File: src/rtl/ddr3_cmd_fsm.sv
// ddr3_cmd_fsm: closed-page DDR3 command sequencer.
// Each upstream request runs ACT -> RD/WR -> PRE and then returns to IDLE.
// Periodic refresh is present only when the macro DDR3_CMD_REFRESH_EN is defined.
// In the default build there is no refresh logic, and REF is never issued.
// All DDR command and response outputs are registered.
// mem_accept_o is decoded from the state register.
module ddr3_cmd_fsm #(
    parameter int unsigned TRCD       = 6,
    parameter int unsigned TRP        = 6,
    parameter int unsigned TRAS       = 15,
    parameter int unsigned TWR        = 8,
    parameter int unsigned TRFC       = 44,
    parameter int unsigned TREFI      = 780,
    parameter int unsigned RD_TIMEOUT = 16
) (
    input  logic        clock,
    input  logic        reset,
    input  logic        mem_store_i,
    input  logic        mem_fetch_i,
    input  logic [3:0]  mem_req_id_i,
    input  logic [31:0] mem_addr_i,
    input  logic [3:0]  mem_wrmask_i,
    input  logic [31:0] mem_wrdata_i,
    output logic        mem_accept_o,
    output logic        mem_valid_o,
    output logic        mem_error_o,
    output logic [3:0]  mem_resp_id_o,
    output logic [31:0] mem_rddata_o,
    output logic [2:0]  cmd_o,
    output logic [2:0]  cmd_bank_o,
    output logic [13:0] cmd_addr_o,
    output logic [3:0]  cmd_wrmask_o,
    output logic [31:0] cmd_wrdata_o,
    input  logic        rd_valid_i,
    input  logic [31:0] rd_data_i
);

    typedef enum logic [2:0] {
        IDLE, ACT_WAIT, ACCESS, RD_WAIT, WR_REC, PRE_WAIT, REF_WAIT
    } state_e;

    typedef enum logic [2:0] {
        CMD_NOP = 3'd0, CMD_ACT = 3'd1, CMD_RD = 3'd2,
        CMD_WR  = 3'd3, CMD_PRE = 3'd4, CMD_REF = 3'd5
    } cmd_e;

    function automatic int unsigned max2(input int unsigned a, input int unsigned b);
        return (a > b) ? a : b;
    endfunction

    // One shared per-state phase counter covers every wait except tRAS.
    localparam int unsigned PH_MAX = max2(max2(max2(TRCD, TWR), max2(RD_TIMEOUT, TRP)), TRFC);
    localparam int unsigned PH_W   = $clog2(PH_MAX + 1);
    localparam int unsigned RAS_W  = $clog2(TRAS + 1);

    // A command is loaded one cycle before it appears on cmd_o.
    // Each *_LAST value is therefore the phase at which the next command is loaded.
    localparam logic [PH_W-1:0]  RCD_LAST = PH_W'((TRCD >= 1) ? TRCD - 1 : 0);
    localparam logic [PH_W-1:0]  WR_LAST  = PH_W'((TWR >= 2) ? TWR - 2 : 0);
    localparam logic [PH_W-1:0]  TO_LAST  = PH_W'((RD_TIMEOUT >= 1) ? RD_TIMEOUT - 1 : 0);
    localparam logic [PH_W-1:0]  TRP_LAST = PH_W'(TRP);
    localparam logic [RAS_W-1:0] RAS_LAST = RAS_W'((TRAS >= 1) ? TRAS - 1 : 0);

    state_e            state_q, state_d;
    logic [PH_W-1:0]   phase_cnt;
    logic [RAS_W-1:0]  ras_cnt;
    logic              ready_q;
    logic              refresh_req;
    logic              take;

    // Request fields captured on the accepting cycle.
    logic              wr_q, bad_q;
    logic [3:0]        id_q;
    logic [2:0]        bank_q;
    logic [9:0]        col_q;
    logic [3:0]        mask_q;
    logic [31:0]       data_q;

    cmd_e              cmd_d;
    logic [2:0]        cmd_bank_d;
    logic [13:0]       cmd_addr_d;
    logic [3:0]        cmd_wrmask_d;
    logic [31:0]       cmd_wrdata_d;
    logic              valid_d, error_d;
    logic [3:0]        resp_id_d;
    logic [31:0]       rddata_d;

    // Address bits outside the row/bank/column fields are not used.
    logic              unused_addr_bits;
    assign unused_addr_bits = &{1'b0, mem_addr_i[31:29], mem_addr_i[1:0]};

`ifdef DDR3_CMD_REFRESH_EN
    localparam int unsigned       REFI_W    = $clog2(TREFI + 1);
    localparam logic [REFI_W-1:0] REFI_LAST = REFI_W'((TREFI >= 1) ? TREFI - 1 : 0);
    localparam logic [PH_W-1:0]   RFC_LAST  = PH_W'((TRFC >= 1) ? TRFC - 1 : 0);

    logic [REFI_W-1:0] refi_cnt;
    logic              refi_wrap;
    logic              ref_pend_q;
    logic              ref_clear;

    // A refresh wins over a request in the same cycle as the counter wrap.
    // It also wins in any later IDLE cycle while the refresh is pending.
    assign refi_wrap   = (refi_cnt == REFI_LAST);
    assign refresh_req = ref_pend_q | refi_wrap;

    // Free-running refresh interval counter with a single, non-queueing pending flag.
    always_ff @(posedge clock or negedge reset) begin
        if (!reset) begin
            refi_cnt   <= '0;
            ref_pend_q <= 1'b0;
        end else begin
            refi_cnt <= refi_wrap ? '0 : refi_cnt + REFI_W'(1);
            if (refi_wrap)
                ref_pend_q <= 1'b1;
            else if (ref_clear)
                ref_pend_q <= 1'b0;
        end
    end
`else
    // TREFI has no effect without refresh support.
    assign refresh_req = (TREFI == 0) && 1'b0;
`endif

    assign mem_accept_o = ready_q && (state_q == IDLE) && !refresh_req;
    assign take         = mem_accept_o && (mem_store_i || mem_fetch_i);

    // Compute the next state and the next values of all registered outputs.
    always_comb begin
        state_d      = state_q;
        cmd_d        = CMD_NOP;
        cmd_bank_d   = '0;
        cmd_addr_d   = '0;
        cmd_wrmask_d = '0;
        cmd_wrdata_d = '0;
        valid_d      = 1'b0;
        error_d      = 1'b0;
        resp_id_d    = mem_resp_id_o;
        rddata_d     = mem_rddata_o;
`ifdef DDR3_CMD_REFRESH_EN
        ref_clear    = 1'b0;
`endif
        case (state_q)
            IDLE: begin
`ifdef DDR3_CMD_REFRESH_EN
                if (ready_q && refresh_req) begin
                    cmd_d   = CMD_REF;
                    state_d = REF_WAIT;
                end else
`endif
                if (take) begin
                    if (mem_store_i && mem_fetch_i) begin
                        // A conflicting request issues no DDR command.
                        // It spends one cycle in ACCESS so that accept stays low during the error response.
                        valid_d   = 1'b1;
                        error_d   = 1'b1;
                        resp_id_d = mem_req_id_i;
                        state_d   = ACCESS;
                    end else begin
                        cmd_d      = CMD_ACT;
                        cmd_bank_d = mem_addr_i[14:12];
                        cmd_addr_d = mem_addr_i[28:15];
                        state_d    = ACT_WAIT;
                    end
                end
            end
            ACT_WAIT: begin
                if (phase_cnt >= RCD_LAST) begin
                    cmd_d      = wr_q ? CMD_WR : CMD_RD;
                    cmd_bank_d = bank_q;
                    cmd_addr_d = {4'b0, col_q};
                    if (wr_q) begin
                        cmd_wrmask_d = mask_q;
                        cmd_wrdata_d = data_q;
                    end
                    state_d = ACCESS;
                end
            end
            ACCESS: begin
                if (bad_q) begin
                    state_d = IDLE;
                end else if (wr_q) begin
                    valid_d   = 1'b1;
                    resp_id_d = id_q;
                    state_d   = WR_REC;
                end else begin
                    state_d = RD_WAIT;
                end
            end
            RD_WAIT: begin
                if (rd_valid_i) begin
                    valid_d   = 1'b1;
                    resp_id_d = id_q;
                    rddata_d  = rd_data_i;
                    state_d   = WR_REC;
                end else if (phase_cnt >= TO_LAST) begin
                    valid_d   = 1'b1;
                    error_d   = 1'b1;
                    resp_id_d = id_q;
                    rddata_d  = '0;
                    state_d   = WR_REC;
                end
            end
            WR_REC: begin
                // Reads also pass through this state so that PRE waits for tRAS.
                // For reads, the tWR term does not apply.
                if ((!wr_q || phase_cnt >= WR_LAST) && ras_cnt >= RAS_LAST) begin
                    cmd_d      = CMD_PRE;
                    cmd_bank_d = bank_q;
                    state_d    = PRE_WAIT;
                end
            end
            PRE_WAIT: begin
                if (phase_cnt >= TRP_LAST)
                    state_d = IDLE;
            end
`ifdef DDR3_CMD_REFRESH_EN
            REF_WAIT: begin
                if (phase_cnt >= RFC_LAST) begin
                    ref_clear = 1'b1;
                    state_d   = IDLE;
                end
            end
`endif
            default: state_d = IDLE;
        endcase
    end

    // Update the state, the saturating timers, the captured request and the registered outputs.
    always_ff @(posedge clock or negedge reset) begin
        if (!reset) begin
            state_q       <= IDLE;
            phase_cnt     <= '0;
            ras_cnt       <= '0;
            ready_q       <= 1'b0;
            wr_q          <= 1'b0;
            bad_q         <= 1'b0;
            id_q          <= '0;
            bank_q        <= '0;
            col_q         <= '0;
            mask_q        <= '0;
            data_q        <= '0;
            cmd_o         <= '0;
            cmd_bank_o    <= '0;
            cmd_addr_o    <= '0;
            cmd_wrmask_o  <= '0;
            cmd_wrdata_o  <= '0;
            mem_valid_o   <= 1'b0;
            mem_error_o   <= 1'b0;
            mem_resp_id_o <= '0;
            mem_rddata_o  <= '0;
        end else begin
            state_q <= state_d;
            ready_q <= 1'b1;
            if (state_d != state_q)
                phase_cnt <= '0;
            else if (phase_cnt != '1)
                phase_cnt <= phase_cnt + PH_W'(1);
            if (cmd_d == CMD_ACT)
                ras_cnt <= '0;
            else if (ras_cnt != '1)
                ras_cnt <= ras_cnt + RAS_W'(1);
            if (take) begin
                wr_q   <= mem_store_i;
                bad_q  <= mem_store_i && mem_fetch_i;
                id_q   <= mem_req_id_i;
                bank_q <= mem_addr_i[14:12];
                col_q  <= mem_addr_i[11:2];
                mask_q <= mem_wrmask_i;
                data_q <= mem_wrdata_i;
            end
            cmd_o         <= cmd_d;
            cmd_bank_o    <= cmd_bank_d;
            cmd_addr_o    <= cmd_addr_d;
            cmd_wrmask_o  <= cmd_wrmask_d;
            cmd_wrdata_o  <= cmd_wrdata_d;
            mem_valid_o   <= valid_d;
            mem_error_o   <= error_d;
            mem_resp_id_o <= resp_id_d;
            mem_rddata_o  <= rddata_d;
        end
    end

endmodule

File: config.mk
export PLATFORM = asap7
export DESIGN_NAME = ddr3_cmd_fsm
export DESIGN_NICKNAME = d
export VERILOG_FILES = /design/src/rtl/ddr3_cmd_fsm.sv
export SDC_FILE = /design/constraint.sdc
export NUM_CORES = 1
export LEC_CHECK = 0
export BUFFER_PORTS_ARGS = -buffer_cell BUFx4_ASAP7_75t_R
export CAP_MARGIN = 10
export CORE_MARGIN = 1
export CORE_UTILIZATION = 54
export CORNER = BC
export CTS_BUF_LIST = BUFx16f_ASAP7_75t_R
export DETAILED_ROUTE_END_ITERATION = 6
export PLACE_DENSITY = 0.82
export SLEW_MARGIN = 5
export SYNTH_ARGS = -nofsm -noshare
export SYNTH_HDL_FRONTEND = slang
export SYNTH_SLANG_ARGS = --single-unit
File: constraint.sdc
# times in ps, capacitances in fF
create_clock -name clock -period 250 [get_ports clock]
set_input_delay 0 -clock clock [delete_from_list [all_inputs] [get_ports clock]]
set_output_delay 0 -clock clock [all_outputs]
set_load 1 [all_outputs]
=== After elaboration in Yosys (flattened, before gate mapping) ===
Index checks and enable logic that the tools add are counted.

* Add/sub/neg operators: 2
* Multiplexer cells: 53
* Reductions and logical operators: 14
* $lt $le $gt $ge: 4
* Equality and inequality tests: 14

{| class="wikitable"
|+ Operators with widths
! operator !! number
|-
| 2-to-1 mux 32 bit || 5
|-
| 2-to-1 mux 4 bit || 11
|-
| 2-to-1 mux 3 bit || 13
|-
| 2-to-1 mux 14 bit || 2
|-
| case mux 14 bit (2 select lines) || 1
|-
| case mux 3 bit (3 select lines) || 2
|-
| case mux 3 bit (6 select lines) || 1
|-
| greater-or-equal comparator 6 x 3 -> 1 bit (second input constant) || 2
|-
| 2-to-1 mux 6 bit || 2
|-
| case mux 4 bit (3 select lines) || 1
|-
| 2-to-1 mux 1 bit || 10
|-
| 2-to-1 mux 10 bit || 1
|-
| adder 6 x 1 -> 6 bit (second input constant) || 1
|-
| equality test 3 x 1 -> 1 bit (second input constant) || 2
|-
| equality test 3 x 2 -> 1 bit (second input constant) || 2
|-
| equality test 3 bit (second input constant) || 2
|-
| greater-or-equal comparator 6 x 4 -> 1 bit (second input constant) || 1
|-
| != test 2 bit (second input constant) || 3
|-
| != test 6 bit (second input constant) || 1
|-
| AND reduction 6 bit || 1
|-
| nonzero test 2 bit || 3
|-
| adder 4 x 1 -> 4 bit (second input constant) || 1
|-
| greater-or-equal comparator 4 bit (second input constant) || 1
|-
| logical AND 1 bit || 4
|-
| 12 further kinds || 14
|}

* Logic and storage cells: 107
* Register bits after elaboration: 163
* Output and inout port bits: 95

=== Logic depth before layout (Yosys ltp) ===
Gate-level depths: netlist of run 1.

* Word-level depth: 7
* Depth in mapped cells: 8

=== Worst setup path after synthesis of run 1 ===
No wires, ideal clock.

* Path kind: flip-flop to flip-flop
* From: register phase_cnt[2]
* To: register mem_resp_id_o[0]
* Path buffers: 2
* Library setup time: 14.6 ps
* Period minus slack after synthesis: 191.1 ps
* Arrival: 176.5 ps
* Setup slack: 58.9 ps
* Cell stages (with the launch flop): 8
* Cell sequence: DFFASRHQNx1 > BUFx4f > OR4x1 > AND4x2 > OA211x2 > BUFx6f > NAND2x1 > OA21x2

* Word-level cells in the longest chain between the ends: 3

{| class="wikitable"
|+ RTL lines
! item !! line !! text
|-
| start: declaration || 65 || <nowiki>logic [PH_W-1:0] phase_cnt;</nowiki>
|-
| start signal: assignment || 258 || <nowiki>phase_cnt <= phase_cnt + PH_W'(1);</nowiki>
|-
| greater-or-equal comparator 6 x 4 -> 1 bit || 196 || <nowiki>end else if (phase_cnt >= TO_LAST) begin</nowiki>
|-
| != test 3 bit (no source line) || n/a ||
|-
| AND reduction 6 bit (no source line) || n/a ||
|-
| end signal: assignment || 279 || <nowiki>mem_resp_id_o <= resp_id_d;</nowiki>
|-
| end: declaration || 27 || <nowiki>output logic [3:0] mem_resp_id_o,</nowiki>
|}

Every way passes these cells.
A chain may end at the register's enable or synchronous reset.

=== Final worst setup path of run 1 ===
* From: register state_q[1]
* To: register data_q[18]

* Word-level cells in the longest chain between the ends: 3

{| class="wikitable"
|+ RTL lines
! item !! line !! text
|-
| start: declaration || 64 || <nowiki>state_e state_q, state_d;</nowiki>
|-
| start signal: assignment || 253 || <nowiki>state_q <= state_d;</nowiki>
|-
| logical NOT 3 bit || 125 || <nowiki>assign mem_accept_o = ready_q && (state_q == IDLE) && !refresh_req;</nowiki>
|-
| logical AND 1 bit || 125 ||
|-
| logical AND 1 bit || 126 || <nowiki>assign take = mem_accept_o && (mem_store_i || mem_fetch_i);</nowiki>
|-
| end signal: assignment || 270 || <nowiki>data_q <= mem_wrdata_i;</nowiki>
|-
| end: declaration || 77 || <nowiki>logic [31:0] data_q;</nowiki>
|}

Every way passes these cells.

==> impl_metrics.prom, run 1 <==
# TYPE chip_impl_metric gauge
chip_impl_info{name="run_status",value="finished, violations left"} 1
chip_impl_info{name="failed_checks",value="negative hold slack"} 1
chip_impl_metric{name="max-cap-violations",unit=""} 0
chip_impl_metric{name="synthesized_area",unit="sq um"} 98.4
chip_impl_metric{name="layout.nets",unit=""} 1379
chip_impl_metric{name="dpl.hpwl",unit="um"} 1450
chip_impl_info{name="clock_tree.root_cell",value="BUFx16f_ASAP7_75t_R"} 1
chip_impl_metric{name="layout_setup_ws",unit="ps"} 6.50
chip_impl_metric{name="viasPerCell",unit=""} 6.31
chip_impl_metric{name="p_seq_share",unit="%"} 35.3
chip_impl_metric{name="io_pins",unit=""} 204
chip_impl_metric{name="crit_arrival",unit="ps"} 283
chip_impl_metric{name="worst-path-max-fanout",unit=""} 42
chip_impl_metric{name="numClockSinks",unit=""} 163
chip_impl_metric{name="cts.path.max_buffers",unit=""} 2
chip_impl_metric{name="synthesis.instances",unit=""} 601
chip_impl_metric{name="power.clock.fraction",unit="%"} 24.3
chip_impl_info{name="rsz0062_at_grt",value="false"} 1
chip_impl_metric{name="coreArea",unit="sq um"} 178
chip_impl_metric{name="switchingPower",unit="mW"} 1.47
chip_impl_metric{name="finalClockSkew",unit="ps"} 9.46
chip_impl_metric{name="postPlaceCellArea",unit="sq um"} 127
chip_impl_metric{name="worst_pin_slew",unit="ps"} 161
chip_impl_metric{name="synth.yosys.warnings",unit=""} 1
chip_impl_metric{name="routed_wirelength",unit="um"} 2850
chip_impl_metric{name="synth_seq_cells",unit=""} 163
chip_impl_metric{name="antenna_cells",unit=""} 0
chip_impl_metric{name="switching_share",unit="%"} 32.5
chip_impl_metric{name="postCtsSetupBuffers",unit=""} 0
chip_impl_metric{name="grt_pass1_vias",unit=""} 7712
chip_impl_metric{name="clk_pin_slew_worst_paths",unit="ps"} 11
chip_impl_metric{name="dr_total_vias",unit=""} 8710
chip_impl_metric{name="first_iter_violations",unit=""} 220
chip_impl_metric{name="ys_seq_area_share",unit="%"} 62.8
chip_impl_metric{name="final.fill_count",unit=""} 545
chip_impl_info{name="crit_chain",value="AND4x1 > OA21x2 > BUFx6f > NOR2x1 > AO21x1 > BUFx2"} 1
chip_impl_metric{name="required",unit="ps"} 289
chip_impl_metric{name="gp_congestion",unit=""} 0.543
chip_impl_metric{name="max_freq",unit="MHz"} 4110
chip_impl_info{name="clock_tree_from_tritoncts",value="done"} 1
chip_impl_metric{name="vdd_drop_max",unit="V"} 0.00917
chip_impl_metric{name="post_route_cells_drive_above_1_share",unit="%"} 47.3
chip_impl_metric{name="areaGrowthSynthToFinish",unit="%"} 58.4
chip_impl_metric{name="grt_usage",unit="%"} 12.1
chip_impl_metric{name="hold_violations",unit=""} 2
chip_impl_metric{name="die_width",unit="um"} 15.5
chip_impl_metric{name="final_max_slew_viol_count",unit=""} 0
chip_impl_metric{name="worst_slack_after_detailed_placement",unit="ps"} 38.8
chip_impl_metric{name="dieArea",unit="sq um"} 240
chip_impl_metric{name="pin_count_of_the_biggest_net_entering_global_routing",unit=""} 77
chip_impl_metric{name="timing.max_slew.rel_slack",unit="%"} 49.7
chip_impl_metric{name="async_reset_ff_share",unit="%"} 100
chip_impl_metric{name="drc_errors",unit=""} 0
chip_impl_metric{name="cts_inserted_buffers",unit=""} 17
chip_impl_metric{name="holdWs",unit="ps"} -0.867
chip_impl_metric{name="grt_overflow_total",unit=""} 0
chip_impl_metric{name="drt.antenna.violating_nets",unit=""} 0
chip_impl_info{name="timing.critical_path.slowest_stage_cell",value="DFFASRHQNx1_ASAP7_75t_R"} 1
chip_impl_metric{name="pwr-share-comb",unit="%"} 40.4
chip_impl_metric{name="internal_power",unit="mW"} 3.05
chip_impl_info{name="hold_class",value="in2async"} 1
chip_impl_metric{name="final_period_minus_worst_setup_slack",unit="ps"} 244
chip_impl_metric{name="drt_pre_antenna_iters",unit=""} 4
chip_impl_metric{name="postSynthAreaPerCell",unit="sq um"} 0.164
chip_impl_metric{name="port_buffers",unit=""} 198
chip_impl_metric{name="row_count",unit=""} 49
chip_impl_info{name="timing.setup.critical_path_class",value="reg2reg"} 1
chip_impl_metric{name="chipHeight",unit="um"} 15.5
chip_impl_metric{name="report.final.setup_viol",unit=""} 0
chip_impl_metric{name="htreeDepth",unit=""} 4
chip_impl_metric{name="starting_density_of_the_core",unit="%"} 55.3
chip_impl_metric{name="power_density",unit="nW/um^2"} 29000
chip_impl_metric{name="critical_path.max_stage_delay",unit="ps"} 61
chip_impl_metric{name="final.setup.tns",unit="ps"} 0
chip_impl_metric{name="power.leakage",unit="nW"} 74.5
chip_impl_metric{name="number_of_different_library_cells_in_the_post_synthesis_netlist",unit=""} 30
chip_impl_metric{name="grt_first_pass_wirelength",unit="um"} 3770
chip_impl_info{name="worst_setup_path_end_kind",value="flop"} 1
chip_impl_info{name="critPathLaunchType",value="flop"} 1
chip_impl_metric{name="timing.final.crit_share",unit="%"} 97.4
chip_impl_metric{name="clk_latency",unit="ps"} 49
chip_impl_info{name="ys.flop_type",value="DFFASRHQNx1_ASAP7_75t_R"} 1
chip_impl_metric{name="cell_area_after_layout",unit="sq um"} 156
chip_impl_metric{name="wire_per_inst",unit="um"} 2.06
[Yosys cell counts, drive strengths merged (9+ instances only)]
cell,instances,share of area [%]
AO22,32,4.3
OA21,9,0.93
AND3,11,0.98
AO32,13,1.5
NOR2,84,7.5
BUF,32,3.3
AO21,60,5.5
DFFASRHQN,163,63
AND2,19,1.7
INV,122,5.5
OR3,10,0.89
NAND2,12,1.1
[power by group through the flow]
| stage | Clock, mW | Combinational, mW | Sequential (mW) |
|---|---|---|---|
| after floorplan | 0 | 1.00 | 1.55 |
| after global placement | 0 | 1.37 | 1.58 |
| after detailed placement | 0 | 1.38 | 1.59 |
| after CTS | 1.09 | 1.66 | 1.58 |
| after global routing | 1.13 | 1.88 | 1.61 |
| final | 1.10 | 1.82 | 1.59 |
[flip-flops by register name, indices dropped and copies added, names as in the netlist, 4 cells and up]
| name | count |
|---|---|
| cmd_addr_o | 14 |
| cmd_wrdata_o | 32 |
| cmd_wrmask_o | 4 |
| col_q | 10 |
| data_q | 32 |
| id_q | 4 |
| mask_q | 4 |
| mem_rddata_o | 32 |
| mem_resp_id_o | 4 |
| phase_cnt | 6 |
| ras_cnt | 4 |
[area by class of cell]
cell class / instances / area [sq um] / share of cell area [%]
timing repair buffer: 519 / 44.1 / 28.3
clock inverter: 14 / 1.11 / 0.711
multi-input combinational: 283 / 27.9 / 17.9
sequential: 163 / 61.8 / 39.7
inverter: 122 / 5.37 / 3.44
tap: 98 / 2.86 / 1.83
tie: 164 / 7.17 / 4.61
clock buffer: 17 / 5.45 / 3.50
[worst max-delay path, delay by kind of cell (launching register included)]
kind	cells	cell delay, ps
AO/OA/AOI/OAI	2	55
AND/OR/NAND/NOR	2	55
flip-flops	1	61
buffers and inverters	2	47
[routing by layer]
| layer | wire length (um) | vias up | track usage, % |
|---|---|---|---|
| M7 | 0 | - | 0 |
| M6 | 0 | 0 | 0 |
| M5 | 120 | 0 | 4.20 |
| M4 | 348 | 143 | 4.71 |
| M3 | 1600 | 827 | 26.6 |
| M2 | 779 | 4664 | 23.9 |
| M1 | - | 3076 | - |
[layout by cell type, fill, tap and decap left out, drive strengths merged]
| cell | instances |
|---|---|
| AO32 | 13 |
| OR4 | 5 |
| OA211 | 6 |
| DFFASRHQN | 163 |
| XOR2 | 1 |
| AOI211 | 1 |
| AND2 | 19 |
| INV | 136 |
| AOI21 | 4 |
| AO21 | 60 |
| OR2 | 3 |
| AO22 | 32 |
| OAI21 | 5 |
| OR3 | 10 |
| BUF | 536 |
| NAND2 | 12 |
| AND4 | 5 |
| OR5 | 2 |
| TIEHI | 164 |
| OA21 | 9 |
| AND3 | 11 |
| AO211 | 1 |
| NOR2 | 84 |
[final timing paths]
kind,from,end,slack [ps],depth (start not counted)
setup / recovery,state_q[1],data_q[18],6,6
hold / removal,reset,mem_resp_id_o[0],-0.9,3
setup reg to reg,state_q[1],data_q[18],6,6
hold reg to reg,data_q[26],cmd_wrdata_o[26],38,1
max in group asynchronous,reset,data_q[27],165,4
min in group clock,mem_addr_i[28],cmd_addr_o[13],3,5
[metrics by stage]
step	util [%]	std cells	power [mW]
floorplan	-	764	2.55
global placement	71.4	1044	2.95
detailed placement	71.4	1044	2.97
CTS	84.0	1292	4.32
global route	87.6	1380	4.62
finish	87.6	1380	4.51
[cells by family (layout without fill, tap and decap cells)]
kind of cell,after synthesis,after routing,share of synthesized area [%]
DFF,163,163,62.8
buffers and inverters,154,672,8.78
and+or+nand+nor,151,151,13.7
AOI/OAI and AO/OA,131,131,14.5
other,1,164,0.0445
xor gates and xnor gates,1,1,0.163
[what timing repair did]
item / in CTS / in global routing
setup endpoints to repair: 0 / 0
resized for setup: 0 / 0
hold buffers: 217 / 88
endpoints found under the hold margin: 181 / 85
Power figures use the tool's default switching activity.
==> run 2: changes to the inputs <==
--- a/config.mk
+++ b/config.mk
@@ -8,11 +8,11 @@
 export BUFFER_PORTS_ARGS = -buffer_cell BUFx4_ASAP7_75t_R
 export CAP_MARGIN = 10
 export CORE_MARGIN = 1
-export CORE_UTILIZATION = 54
+export CORE_UTILIZATION = 49
 export CORNER = BC
 export CTS_BUF_LIST = BUFx16f_ASAP7_75t_R
 export DETAILED_ROUTE_END_ITERATION = 6
-export PLACE_DENSITY = 0.82
+export PLACE_DENSITY = 0.79
 export SLEW_MARGIN = 5
 export SYNTH_ARGS = -nofsm -noshare
 export SYNTH_HDL_FRONTEND = slang
==> constraint.sdc (replaced) <==
# times in ps, capacitances in fF
create_clock -name clock -period 200 [get_ports clock]
set_input_delay 0 -clock clock [delete_from_list [all_inputs] [get_ports clock]]
set_output_delay 0 -clock clock [all_outputs]
set_load 1 [all_outputs]
==> impl_metrics.prom, run 2 (synthesis results as in run 1) <==
# TYPE chip_impl_metric gauge
chip_impl_metric{name="areaGrowthSynthToFinish",unit="%"} 61.9
chip_impl_metric{name="dieArea",unit="sq um"} 261
chip_impl_metric{name="cts.path.max_buffers",unit=""} 2
chip_impl_metric{name="htreeDepth",unit=""} 4
chip_impl_info{name="timing.rr.start",value="state_q[1]"} 1
chip_impl_metric{name="cts_inserted_buffers",unit=""} 17
chip_impl_metric{name="clk_pin_slew_worst_paths",unit="ps"} 11
chip_impl_metric{name="worstRegToRegCells",unit=""} 6
chip_impl_metric{name="timing.final.crit_share",unit="%"} 102
chip_impl_metric{name="drt_pre_antenna_iters",unit=""} 4
chip_impl_info{name="critPathLaunchType",value="flop"} 1
chip_impl_metric{name="grt_usage",unit="%"} 11.1
chip_impl_metric{name="crit_arrival",unit="ps"} 244
chip_impl_info{name="layout_top_registers",value="cmd_wrdata_o (32), data_q (32), mem_rddata_o (32)"} 1
chip_impl_metric{name="gp_congestion",unit=""} 0.557
chip_impl_metric{name="timing.max_slew.rel_slack",unit="%"} 33.3
chip_impl_metric{name="required",unit="ps"} 240
chip_impl_metric{name="die_width",unit="um"} 16.2
chip_impl_metric{name="max_freq",unit="MHz"} 4900
chip_impl_info{name="worst_setup_path_end_kind",value="flop"} 1
chip_impl_metric{name="postPlaceCellArea",unit="sq um"} 130
chip_impl_info{name="destination_of_the_critical_timing_path",value="data_q[22]"} 1
chip_impl_info{name="run_status",value="finished, violations left"} 1
chip_impl_metric{name="row_count",unit=""} 52
chip_impl_metric{name="coreArea",unit="sq um"} 198
chip_impl_info{name="timing.setup.critical_path_class",value="reg2reg"} 1
chip_impl_metric{name="critical_path.max_stage_delay",unit="ps"} 50
chip_impl_metric{name="viasPerCell",unit=""} 5.90
chip_impl_metric{name="placed_cells_incl_taps",unit=""} 1069
chip_impl_metric{name="layout.nets",unit=""} 1404
chip_impl_metric{name="post_route_cells_drive_above_1_share",unit="%"} 48.5
chip_impl_metric{name="worst-path-max-fanout",unit=""} 38
chip_impl_metric{name="wire_per_inst",unit="um"} 1.82
chip_impl_metric{name="antenna_cells",unit=""} 0
chip_impl_info{name="hold_class",value="in2reg"} 1
chip_impl_metric{name="dr_total_vias",unit=""} 8332
chip_impl_metric{name="cell_area_after_layout",unit="sq um"} 159
chip_impl_metric{name="worst_pin_slew",unit="ps"} 213
chip_impl_metric{name="routed_wirelength",unit="um"} 2570
chip_impl_metric{name="final_max_slew_viol_count",unit=""} 0
chip_impl_metric{name="grt_first_pass_wirelength",unit="um"} 3770
chip_impl_info{name="clock_tree_from_tritoncts",value="done"} 1
chip_impl_info{name="layout_common_cells",value="BUFx2_ASAP7_75t_R, BUFx4_ASAP7_75t_R, TIEHIx1_ASAP7_75t_R"} 1
chip_impl_metric{name="io_pins",unit=""} 204
chip_impl_metric{name="layout_setup_ws",unit="ps"} -4.25
chip_impl_info{name="crit_chain",value="AND4x1 > OA21x2 > BUFx24 > NOR2x1 > AO21x1 > BUFx2"} 1
chip_impl_metric{name="drc_errors",unit=""} 0
chip_impl_metric{name="starting_density_of_the_core",unit="%"} 49.7
chip_impl_metric{name="grt_overflow_total",unit=""} 0
chip_impl_metric{name="layout.cells.non_filler",unit=""} 1412
chip_impl_metric{name="hold_violations",unit=""} 0
chip_impl_metric{name="report.final.setup_viol",unit=""} 7
chip_impl_info{name="regToRegEndpoint",value="data_q[22]"} 1
chip_impl_metric{name="power_density",unit="nW/um^2"} 35300
chip_impl_info{name="crit_startpoint",value="state_q[1]"} 1
chip_impl_metric{name="power.leakage",unit="nW"} 77.9
chip_impl_metric{name="drt.antenna.violating_nets",unit=""} 0
chip_impl_metric{name="grt_pass1_vias",unit=""} 7676
chip_impl_metric{name="clk_latency",unit="ps"} 49
chip_impl_info{name="clock_tree.root_cell",value="BUFx16f_ASAP7_75t_R"} 1
chip_impl_metric{name="final_period_minus_worst_setup_slack",unit="ps"} 204
chip_impl_metric{name="vdd_drop_max",unit="V"} 0.0109
chip_impl_metric{name="reg2reg_slack",unit="ps"} -4
chip_impl_metric{name="numClockSinks",unit=""} 163
chip_impl_metric{name="chipHeight",unit="um"} 16.2
chip_impl_info{name="final_common_cell",value="BUFx2_ASAP7_75t_R"} 1
chip_impl_metric{name="finalClockSkew",unit="ps"} 7.47
chip_impl_metric{name="first_iter_violations",unit=""} 127
chip_impl_metric{name="port_buffers",unit=""} 198
chip_impl_info{name="failed_checks",value="negative setup slack"} 1
chip_impl_metric{name="pin_count_of_the_biggest_net_entering_global_routing",unit=""} 58
chip_impl_metric{name="max-cap-violations",unit=""} 0
chip_impl_metric{name="dpl.hpwl",unit="um"} 1480
chip_impl_info{name="timing.critical_path.slowest_stage_cell",value="DFFASRHQNx1_ASAP7_75t_R"} 1
[run 2: changes by cell type in the layout (fill, tap and decap cells not counted), sizes merged]
cell	before	now
BUF	536	560
CKINVDC	0	1
OA211	6	7
[run 2: routing by layer]
| metal | GRT usage [%] | up-vias | wire length, um |
|---|---|---|---|
| M7 | 0 | - | 0 |
| M6 | 0 | 0 | 0 |
| M5 | 3.41 | 0 | 131 |
| M4 | 4.09 | 137 | 273 |
| M3 | 25.4 | 621 | 1410 |
| M2 | 21.4 | 4444 | 754 |
| M1 | - | 3130 | - |
[run 2: how the worst min path moves through the flow]
stage	start	to	slack, ps	cells after the start
floorplan	reset	bad_q	-17	0
global placement	mem_addr_i[27]	cmd_addr_o[12]	16	2
detailed placement	mem_addr_i[27]	cmd_addr_o[12]	17	2
CTS	mem_wrdata_i[19]	data_q[19]	-28	2
global route	mem_req_id_i[1]	mem_resp_id_o[1]	0.8	4
finish	mem_req_id_i[1]	mem_resp_id_o[1]	1	4
[run 2: final cells by class]
cell class	instances	area, sq um
flip-flops and latches	163	61.8
clock inverters	15	1.49
tie cells	164	7.17
clock buffers	17	5.45
repair buffers	543	46.9
multi-input cells	284	28.0
well taps	104	3.03
inverters	122	5.37
fillers	712	38.7
[run 2: stage by stage]
| step | setup TNS [ps] | power [mW] | setup WS (ps) | hold slack [ps] | util (%) |
|---|---|---|---|---|---|
| 2_1_floorplan | 0 | 3.19 | 8.88 | -16.9 | - |
| 3_3_place_gp | 0 | 3.79 | 11.7 | 16.3 | 65.5 |
| 3_5_place_dp | 0 | 3.81 | 11.7 | 16.5 | 65.5 |
| 4_1_cts | 0 | 5.47 | 3.12 | -27.5 | 77.2 |
| 5_1_grt | -0.360 | 5.77 | -0.285 | 0.808 | 80.5 |
| 6_report | -13.1 | 5.62 | -4.25 | 1.31 | 80.5 |
[run 2: power breakdown]
part           switching [mW]  internal (mW)
clock                   0.571          0.819
sequential              0.259           1.68
combinational           0.961           1.33
total                    1.79           3.83
[run 2: what timing repair did]
action,4_1_cts,5_1_grt
endpoints found under the setup margin,0,54
resized for setup,0,1
setup buffers,0,3
endpoints found under the hold margin,167,55
hold buffers,223,84
[run 2: worst max-delay path, delay by kind of cell, from the launching register on]
| kind | cells | cell delay, ps |
|---|---|---|
| compound gates | 2 | 43 |
| buf+inv | 2 | 36 |
| flops | 1 | 50 |
| simple gates | 2 | 46 |
==> run 3: changes to the inputs <==
==> config.mk (replaced) <==
export PLATFORM = asap7
export DESIGN_NAME = ddr3_cmd_fsm
export DESIGN_NICKNAME = d
export VERILOG_FILES = /design/src/rtl/ddr3_cmd_fsm.sv
export SDC_FILE = /design/constraint.sdc
export NUM_CORES = 1
export LEC_CHECK = 0
export CAP_MARGIN = 10
export CORE_UTILIZATION = 55
export CORNER = BC
export CTS_BUF_LIST = BUFx16f_ASAP7_75t_R
export DETAILED_ROUTE_END_ITERATION = 6
export DONT_BUFFER_PORTS = 1
export PLACE_DENSITY = 0.76
export SLEW_MARGIN = 5
export SYNTH_ARGS = -nofsm -noshare
export SYNTH_HDL_FRONTEND = slang
export SYNTH_SLANG_ARGS = --single-unit
export TNS_END_PERCENT = 30
==> impl_metrics.prom, run 3 (synthesis results as in run 1) <==
# TYPE chip_impl_metric gauge
chip_impl_info{name="run_status",value="finished, violations left"} 1
chip_impl_info{name="failed_checks",value="negative hold slack, max-slew violations, negative setup slack"} 1
chip_impl_metric{name="switching_share",unit="%"} 34.1
chip_impl_metric{name="pwr-share-comb",unit="%"} 34.6
chip_impl_metric{name="placed_cells_incl_taps",unit=""} 856
chip_impl_metric{name="timing.final.crit_share",unit="%"} 102
chip_impl_metric{name="drt_pre_antenna_iters",unit=""} 4
chip_impl_metric{name="antenna_cells",unit=""} 0
chip_impl_metric{name="holdWs",unit="ps"} -9.25
chip_impl_metric{name="max-cap-violations",unit=""} 0
chip_impl_info{name="hold_end",value="mem_rddata_o[29]"} 1
chip_impl_info{name="holdCritStartpoint",value="rd_data_i[29]"} 1
chip_impl_info{name="rsz0062_at_grt",value="true"} 1
chip_impl_metric{name="dpl.hpwl",unit="um"} 1340
chip_impl_metric{name="numClockSinks",unit=""} 163
chip_impl_info{name="final_common_cell",value="BUFx2_ASAP7_75t_R"} 1
chip_impl_metric{name="port_buffers",unit=""} 0
chip_impl_metric{name="max_freq",unit="MHz"} 4920
chip_impl_metric{name="dr_total_vias",unit=""} 8186
chip_impl_metric{name="first_iter_violations",unit=""} 241
chip_impl_info{name="regToRegEndpoint",value="mem_resp_id_o[0]"} 1
chip_impl_metric{name="dieArea",unit="sq um"} 236
chip_impl_metric{name="grt_usage",unit="%"} 10.7
chip_impl_info{name="layout_common_cells",value="BUFx2_ASAP7_75t_R, TIEHIx1_ASAP7_75t_R, DFFASRHQNx1_ASAP7_75t_R"} 1
chip_impl_info{name="hold_class",value="in2reg"} 1
chip_impl_metric{name="worst_pin_slew",unit="ps"} 325
chip_impl_metric{name="final.setup.tns",unit="ps"} -4.93
chip_impl_metric{name="htreeDepth",unit=""} 4
chip_impl_metric{name="post_route_cells_drive_above_1_share",unit="%"} 42.9
chip_impl_metric{name="grt_overflow_total",unit=""} 0
chip_impl_metric{name="grt_pass1_vias",unit=""} 6601
chip_impl_metric{name="layout_setup_ws",unit="ps"} -3.14
chip_impl_metric{name="worst-path-max-fanout",unit=""} 8
chip_impl_info{name="timing.rr.start",value="state_q[1]"} 1
chip_impl_metric{name="cts.path.max_buffers",unit=""} 2
chip_impl_metric{name="power.leakage",unit="nW"} 64.1
chip_impl_metric{name="io_pins",unit=""} 204
chip_impl_metric{name="p_seq_share",unit="%"} 37.8
chip_impl_info{name="layout_top_registers",value="cmd_wrdata_o (32), data_q (32), mem_rddata_o (32)"} 1
chip_impl_metric{name="switchingPower",unit="mW"} 1.77
chip_impl_metric{name="wire_per_inst",unit="um"} 2.07
chip_impl_metric{name="final_max_slew_viol_count",unit=""} 24
chip_impl_info{name="timing.setup.critical_path_class",value="reg2reg"} 1
chip_impl_metric{name="final.fill_count",unit=""} 563
chip_impl_metric{name="layout.nets",unit=""} 1279
chip_impl_metric{name="starting_density_of_the_core",unit="%"} 55.7
chip_impl_info{name="clock_tree_from_tritoncts",value="done"} 1
chip_impl_metric{name="areaGrowthSynthToFinish",unit="%"} 47.1
chip_impl_metric{name="gp_congestion",unit=""} 0.562
chip_impl_metric{name="report.final.setup_viol",unit=""} 4
chip_impl_info{name="timing.critical_path.slowest_stage_cell",value="DFFASRHQNx1_ASAP7_75t_R"} 1
chip_impl_metric{name="grt_first_pass_wirelength",unit="um"} 3220
chip_impl_metric{name="finalClockSkew",unit="ps"} 5.44
chip_impl_metric{name="layout.core_utilization",unit="%"} 82.0
chip_impl_metric{name="final_period_minus_worst_setup_slack",unit="ps"} 203
chip_impl_metric{name="power.clock.fraction",unit="%"} 27.6
chip_impl_info{name="critPathLaunchType",value="flop"} 1
chip_impl_metric{name="postPlaceCellArea",unit="sq um"} 108
chip_impl_info{name="timing.critical_path.max_delay_family",value="compound AO/OA/AOI/OAI gates"} 1
chip_impl_metric{name="fin_total_pwr",unit="mW"} 5.17
chip_impl_metric{name="worst_slack_after_detailed_placement",unit="ps"} 6.47
chip_impl_info{name="crit_chain",value="BUFx3 > OR5x1 > OA211x2 > NAND2x1 > OA21x2"} 1
chip_impl_metric{name="drc_errors",unit=""} 0
chip_impl_metric{name="die_width",unit="um"} 15.4
chip_impl_metric{name="coreArea",unit="sq um"} 176
chip_impl_metric{name="row_count",unit=""} 49
chip_impl_metric{name="layout.cells.non_filler",unit=""} 1281
chip_impl_metric{name="cell_area_after_layout",unit="sq um"} 145
chip_impl_metric{name="chipHeight",unit="um"} 15.4
chip_impl_metric{name="clk_pin_slew_worst_paths",unit="ps"} 10
chip_impl_metric{name="hold_violations",unit=""} 29
chip_impl_metric{name="reg2reg_slack",unit="ps"} -3
chip_impl_info{name="worst_setup_path_end_kind",value="flop"} 1
chip_impl_metric{name="critical_path.max_stage_delay",unit="ps"} 56
chip_impl_metric{name="clk_latency",unit="ps"} 47
chip_impl_metric{name="routed_wirelength",unit="um"} 2650
chip_impl_info{name="clock_tree.root_cell",value="BUFx16f_ASAP7_75t_R"} 1
chip_impl_metric{name="internal_power",unit="mW"} 3.41
chip_impl_metric{name="pin_count_of_the_biggest_net_entering_global_routing",unit=""} 108
chip_impl_metric{name="cts_inserted_buffers",unit=""} 17
chip_impl_metric{name="viasPerCell",unit=""} 6.39
chip_impl_metric{name="worstRegToRegCells",unit=""} 5
chip_impl_metric{name="timing.max_slew.rel_slack",unit="%"} -1.69
chip_impl_info{name="crit_startpoint",value="state_q[1]"} 1
chip_impl_metric{name="power_density",unit="nW/um^2"} 35800
chip_impl_metric{name="hold_depth",unit=""} 4
chip_impl_metric{name="drt.antenna.violating_nets",unit=""} 0
chip_impl_metric{name="required",unit="ps"} 230
chip_impl_metric{name="cp_num_buf_inv",unit=""} 1
chip_impl_metric{name="crit_arrival",unit="ps"} 233
chip_impl_metric{name="vdd_drop_max",unit="V"} 0.0157
==> run 3: changes by cell type in the layout (fill, tap and decap cells not counted) <==
cell,previous run,this run
OA211x2_ASAP7_75t_R,7,6
INVx3_ASAP7_75t_R,3,2
BUFx4_ASAP7_75t_R,198,0
INVx1_ASAP7_75t_R,120,121
INVx2_ASAP7_75t_R,6,2
BUFx6f_ASAP7_75t_R,11,10
BUFx3_ASAP7_75t_R,26,17
BUFx8_ASAP7_75t_R,0,1
CKINVDCx5p33_ASAP7_75t_R,0,4
BUFx2_ASAP7_75t_R,307,391
BUFx24_ASAP7_75t_R,1,0
==> run 3: timing repair <==
action,CTS,global route
hold buffers,178,214
setup endpoints to repair,0,15
hold endpoints to repair,279,91
setup buffers,0,1
==> run 3: final cells by class <==
cell class                      instances  area, sq um  area share [%]
Clock inverter                         15         2.51            1.73
Inverter                              122         5.37            3.71
Timing Repair Buffer                  419         31.6            21.9
Clock buffer                           17         5.45            3.77
Sequential cell                       163         61.8            42.7
Tie cell                              164         7.17            4.96
Tap cell                               98         2.86            1.98
Multi-Input combinational cell        283         27.9            19.3
==> run 3: how the worst max path moves through the flow <==
stage / endpoint / slack, ps / cells after the start
floorplan: mem_resp_id_o[0] / 9 / 7
global route: mem_resp_id_o[0] / -6 / 5
finish: mem_resp_id_o[0] / -3 / 5
global placement: mem_resp_id_o[3] / 10 / 5
detailed placement: mem_resp_id_o[0] / 6 / 5
CTS: mem_resp_id_o[0] / 2 / 5
==> run 3: layer usage <==
metal  routed length (um)  global-route usage [%]
M2                    704                    21.7
M3                   1490                    22.8
M4                    314                    4.21
M5                    143                    4.00
M6                      0                       0
M7                      0                       0
==> run 3: worst min-delay path: cells and delay by family <==
family / cells / cell delay [ps]
buffers and inverters: 3 / 35
AO/OA/AOI/OAI: 1 / 14
==> run 3: power by group through the flow <==
| stage | combinational (mW) | sequential (mW) | clock, mW |
|---|---|---|---|
| 2_1_floorplan | 1.25 | 1.94 | 0 |
| 3_3_place_gp | 1.39 | 1.95 | 0 |
| 3_5_place_dp | 1.41 | 1.95 | 0 |
| 4_1_cts | 1.60 | 1.94 | 1.43 |
| 5_1_grt | 1.85 | 1.97 | 1.47 |
| 6_report | 1.79 | 1.96 | 1.43 |
